--- config.mk ---
export PLATFORM = ihp-sg13g2
export DESIGN_NAME = prog_clock_divider
export DESIGN_NICKNAME = d
export VERILOG_FILES = /design/src/rtl/prog_clock_divider.sv
export SDC_FILE = /design/constraint.sdc
export NUM_CORES = 2
export LEC_CHECK = 0
export BUFFER_PORTS_ARGS = -buffer_cell sg13g2_buf_2
export CELL_PAD_IN_SITES_DETAIL_PLACEMENT = 1
export CELL_PAD_IN_SITES_GLOBAL_PLACEMENT = 2
export CORE_ASPECT_RATIO = 0.5
export CORE_MARGIN = 20
export CORE_UTILIZATION = 25
export CTS_CLUSTER_DIAMETER = 50
export DETAILED_ROUTE_END_ITERATION = 6
export MAX_ROUTING_LAYER = Metal4
export PLACE_DENSITY = 0.63
export SETUP_SLACK_MARGIN = 0.5
export SLEW_MARGIN = 5
export SYNTH_ARGS = -nofsm -noshare
export SYNTH_HDL_FRONTEND = slang
export SYNTH_SLANG_ARGS = --single-unit
--- constraint.sdc ---
create_clock -name clk -period 7.2 [get_ports clk]
set_input_delay 1.08 -clock clk [delete_from_list [all_inputs] [get_ports clk]]
set_output_delay 1.08 -clock clk [all_outputs]
set_load 0.03 [all_outputs]
--- src/rtl/prog_clock_divider.sv ---
// Multi-channel programmable clock divider: each channel produces a registered
// square wave and a wrap tick, with divisor updates deferred to period boundaries.
module prog_clock_divider #(
  parameter  int NUM_CH      = 8,
  parameter  int CNT_W       = 28,
  parameter  int DEFAULT_DIV = 2,
  localparam int CH_W        = (NUM_CH > 1) ? $clog2(NUM_CH) : 1
) (
  input  logic              clk,
  input  logic              rst_n,
  input  logic [NUM_CH-1:0] en,
  input  logic              wr_en,
  input  logic [CH_W-1:0]   wr_ch,
  input  logic [CNT_W-1:0]  wr_div,
  output logic [NUM_CH-1:0] cout,
  output logic [NUM_CH-1:0] tick,
  output logic [NUM_CH-1:0] pending
);

  localparam logic [CNT_W-1:0] ONE      = CNT_W'(1);
  localparam logic [CNT_W-1:0] TWO      = CNT_W'(2);
  localparam logic [CNT_W-1:0] DIV_INIT = CNT_W'(DEFAULT_DIV);

  genvar gi;
  generate
    for (gi = 0; gi < NUM_CH; gi++) begin : g_ch
      logic [CNT_W-1:0] cnt_reg;
      logic [CNT_W-1:0] active_reg;
      logic [CNT_W-1:0] shadow_reg;
      logic             pend_reg;
      logic             cout_reg;
      logic             tick_reg;
      logic             running;
      logic             wrap;
      logic             wr_hit;
      logic             xfer;

      // D-1 is only evaluated when D>=2, so the subtraction never underflows.
      assign running = en[gi] && (active_reg >= TWO);
      assign wrap    = running && (cnt_reg >= (active_reg - ONE));
      // Out-of-range indices can never equal a valid gi, so they are ignored.
      assign wr_hit  = wr_en && (wr_ch == CH_W'(gi));
      assign xfer    = pend_reg && (wrap || !running);

      always_ff @(posedge clk or negedge rst_n) begin
        if (!rst_n) begin
          cnt_reg    <= '0;
          active_reg <= DIV_INIT;
          shadow_reg <= DIV_INIT;
          pend_reg   <= 1'b0;
          cout_reg   <= 1'b0;
          tick_reg   <= 1'b0;
        end else begin
          if (running) begin
            cout_reg <= (cnt_reg < (active_reg >> 1));
            if (wrap) begin
              cnt_reg  <= '0;
              tick_reg <= 1'b1;
            end else begin
              cnt_reg  <= cnt_reg + ONE;
              tick_reg <= 1'b0;
            end
          end else begin
            cnt_reg  <= '0;
            cout_reg <= 1'b0;
            tick_reg <= 1'b0;
          end

          // A write landing on the wrap edge bypasses the shadow entirely.
          if (wr_hit && wrap) begin
            active_reg <= wr_div;
            shadow_reg <= wr_div;
            pend_reg   <= 1'b0;
          end else begin
            if (xfer) begin
              active_reg <= shadow_reg;
              pend_reg   <= 1'b0;
            end
            if (wr_hit) begin
              shadow_reg <= wr_div;
              pend_reg   <= 1'b1;
            end
          end
        end
      end

      assign cout[gi]    = cout_reg;
      assign tick[gi]    = tick_reg;
      assign pending[gi] = pend_reg;
    end
  endgenerate

endmodule
==> metrics.md <==
| Metric | Value |
|---|---|
| Placed Area | `0.08506 mm2` |
| Crit Path Category | `flop to flop` |
| Int Pwr | `11.58 mW` |
| Post-synthesis cell area | `0.08975 mm2` |
| Number of global-route vias before repair | `43,913` |
| Hold Crit Depth | `2` |
| Fin. max-slew vios | `0` |
| Placed Cells | `5,774` |
| RSZ-0062 raised after global routing | `false` |
| CTS tree | `done` |
| All-Layer GR Usage | `9.409%` |
| Mapped Cells | `6,051` |
| Sequential-to-total area share from yosys stat | `37.99%` |
| Die height | `463.7 um` |
| TritonCTS buffer count | `174` |
| Max-fanout violation count | `1` |
| Hold Vio Cnt, Final | `0` |
| Power per cell area | `164.8 mW/mm2` |
| Total area of sequential cells | `0.03410 mm2` |
| NumNets Final | `5,992` |
| CTS root buf | `buf_16` |
| Util after Layout | `26.65%` |
| Layout cell share with drive strength beyond 1 | `7.237%` |
| Clk buf depth | `4` |
| VDD IR max | `4542 uV` |
| Post-synthesis register bit count | `696` |
| Clock sink count | `696` |
| Port Buf Inserts | `65` |
| Worst hold path type | `flop to flop` |
| Dpl hpwl | `169,100 um` |
| Final WL | `223,100 um` |
| Slew margin rel. | `62.47%` |
| Clk Latency, worst-skew pair | `430 ps` |
| Data arrival, critical path | `4110 ps` |
| Die width | `887.3 um` |
| Remaining DRCs | `0` |
| Routability congestion estimate | `0.5506` |
| Final min period | `3810 ps` |
| Number of vias per cell | `6.805` |
| Distinct cells, synth | `39` |
| Critical path launch point type | `flop` |
| Logic pwr share | `18.8%` |
| H-tree depth | `5` |
| Fill count | `25,682` |
| Post-cts resize count | `0` |
| Total power | `15.60 mW` |
| Failing checks | `fanout limit` |
| Sw Ratio | `25.62%` |
| Area of the multi-input gates | `0.04516 mm2` |
| DIE AREA | `0.4114 mm2` |
| First-pass GRT wire length | `332,900 um` |
| Routed WL per cell | `37.02 um` |
| Setup TNS | `0 ps` |
| Initial antenna violation count | `5` |
| Leak | `16,330 nW` |
| Main synth FF type | `dfrbpq_1` |
| Layout area overhead | `5.473%` |
| Fin cells | `6,026` |
| Final setup viols | `0` |
| Status | `complete, but fails checks` |
| CTS Hold Buffers Added | `0` |
| Clk slew on worst S/H paths | `20 ps` |
| I/O pins | `66` |
| Synth warnings | `1` |
| Buffers inserted during post-CTS setup optimization | `0` |
| Max Cap Viol | `0` |
| Skew final | `13.86 ps` |
| DR vias | `41,004` |
| FMAX | `262.5 MHz` |
| Core footprint | `0.3553 mm2` |
| Drt pass-1 iters | `5` |
| Psw | `3.996 mW` |
| Initial core utilization | `25.26%` |
| Sequential power share | `43.9%` |
| Worst Path Required | `7500 ps` |
| N_taps | `0` |
| Worst Reg2Reg Path Length in Cells | `16` |
| Post-route ant nets | `0` |
| Fin area | `0.09466 mm2` |
| Grt ovf | `0` |
| DRT iter0 DRCs | `1,895` |
| Largest net degree at the start of global routing | `17` |
| Share of total power in the clock network | `37.4%` |
| Syn_area_per_cell | `14.83 um2` |
| Setup crit end kind | `flop` |
| Critical-path maximum fanout | `8` |
| Crit share post-route | `52.91%` |
| Syn Nets | `6,093` |
| Actual slew at the worst max-slew pin | `941.0 ps` |
| Num rows | `111` |
[worst paths after layout]
check | start | end | slack, ps
min reg2reg | g_ch[4].shadow_reg[6] | g_ch[4].shadow_reg[6] | 280
max in group asynchronous | rst_n | g_ch[4].tick_reg | 4450
max | g_ch[7].active_reg[1] | g_ch[7].active_reg[16] | 3390
min in group asynchronous | rst_n | g_ch[7].cnt_reg[22] | 1130
min | g_ch[4].shadow_reg[6] | g_ch[4].shadow_reg[6] | 280
max reg2reg | g_ch[7].active_reg[1] | g_ch[7].active_reg[16] | 3390
[synthesized netlist by cell type (12+ instances only)]
cell / number / area share [%]
a21o_1: 38 / 0.54
a21oi_1: 302 / 3.1
a21oi_2: 46 / 0.74
a221oi_1: 179 / 2.9
a22oi_1: 173 / 2.1
and2_1: 134 / 1.4
and3_1: 24 / 0.34
and4_1: 38 / 0.61
buf_1: 402 / 3.3
buf_16: 12 / 0.61
buf_2: 217 / 2.2
buf_4: 154 / 2.5
buf_8: 51 / 1.3
dfrbpq_1: 696 / 38
inv_1: 297 / 1.8
mux2_1: 340 / 6.9
nand2_1: 540 / 4.4
nand2b_1: 153 / 1.5
nand3_1: 153 / 1.5
nand3b_1: 36 / 0.51
nand4_1: 108 / 1.3
nor2_1: 504 / 4.1
nor2b_1: 127 / 1.3
nor3_1: 136 / 1.4
nor3_2: 24 / 0.44
nor4_1: 94 / 1.1
nor4_2: 37 / 0.90
o21ai_1: 494 / 5.0
or2_1: 46 / 0.47
or3_1: 26 / 0.37
or4_1: 30 / 0.49
xnor2_1: 313 / 5.1
xor2_1: 98 / 1.6
[cells by family (layout without fill, tap and decap cells)]
family,Yosys count,in the layout,share of synthesized area [%]
AO/OA/AOI/OAI,1233,1233,14.33
flip-flops,696,696,37.99
AND/OR/NAND/NOR,2237,2237,22.46
multiplexers,340,340,6.874
buffers and inverters,1134,1108,11.69
XOR/XNOR,411,411,6.648
other,0,1,0
[power groups by stage]
| stage | Sequential (mW) | Clock [mW] | Combinational, mW |
|---|---|---|---|
| after global routing | 6.95 | 6.05 | 3.27 |
| after detailed placement | 6.90 | 0 | 2.91 |
| after floorplan | 6.32 | 0 | 2.87 |
| after CTS | 6.86 | 5.85 | 2.93 |
| after global placement | 6.89 | 0 | 2.90 |
| final | 6.84 | 5.83 | 2.93 |
[layout by cell type (no fill, tap or decap), types with 10 or more instances in the layout]
master	Yosys	routed
or2_1	46	46
inv_2	1	10
a22oi_1	173	173
nand4_1	108	108
or4_1	30	30
a221oi_1	179	179
mux2_1	340	340
nor4_2	37	37
nand2b_1	153	153
xnor2_1	313	313
and2_1	134	134
inv_4	0	11
dfrbpq_1	696	696
a21oi_2	46	46
inv_1	297	315
buf_8	51	16
buf_16	12	197
or3_1	26	26
nand3_1	153	153
o21ai_1	494	494
a21o_1	38	38
xor2_1	98	98
buf_1	402	492
nor3_1	136	136
and3_1	24	24
nor4_1	94	94
nor3_2	24	24
nor2_1	504	504
nand3b_1	36	36
nor2b_1	127	127
and4_1	38	38
a21oi_1	302	302
nand2_1	540	540
buf_2	217	67
[through the flow]
stage	setup WS (ps)	hold slack [ps]
2_1_floorplan	4795	262.3
5_1_grt	3013	297.0
4_1_cts	3389	282.3
6_report	3391	280.3
3_5_place_dp	3382	276.1
3_3_place_gp	3462	272.8
[layout make-up]
| class | count | area share, % |
|---|---|---|
| Inverter | 298 | 1.715 |
| Multi-Input combinational cell | 4221 | 47.71 |
| Timing Repair Buffer | 559 | 4.414 |
| Clock buffer | 213 | 9.839 |
| Antenna cell | 1 | 0.005750 |
| Sequential cell | 696 | 36.02 |
| Clock inverter | 38 | 0.2990 |
[critical path: stages, from the launching register on]
cell	delay [ps]
dfrbpq_1	260
nor2b_1	200
nand4_1	370
buf_1	200
nor3_1	360
xnor2_1	180
o21ai_1	80
nor4_1	170
a221oi_1	130
a21o_1	170
a221oi_1	350
a21oi_2	280
buf_1	220
buf_1	200
buf_1	220
mux2_1	170
mux2_1	110
[metal layers]
| layer | wire length (um) | GRT usage [%] |
|---|---|---|
| Metal2 | 113800 | 15.71 |
| Metal3 | 106000 | 11.86 |
| Metal4 | 3246 | 0.07117 |
| Metal5 | 0 | - |
(Power assumes the default switching activity.)
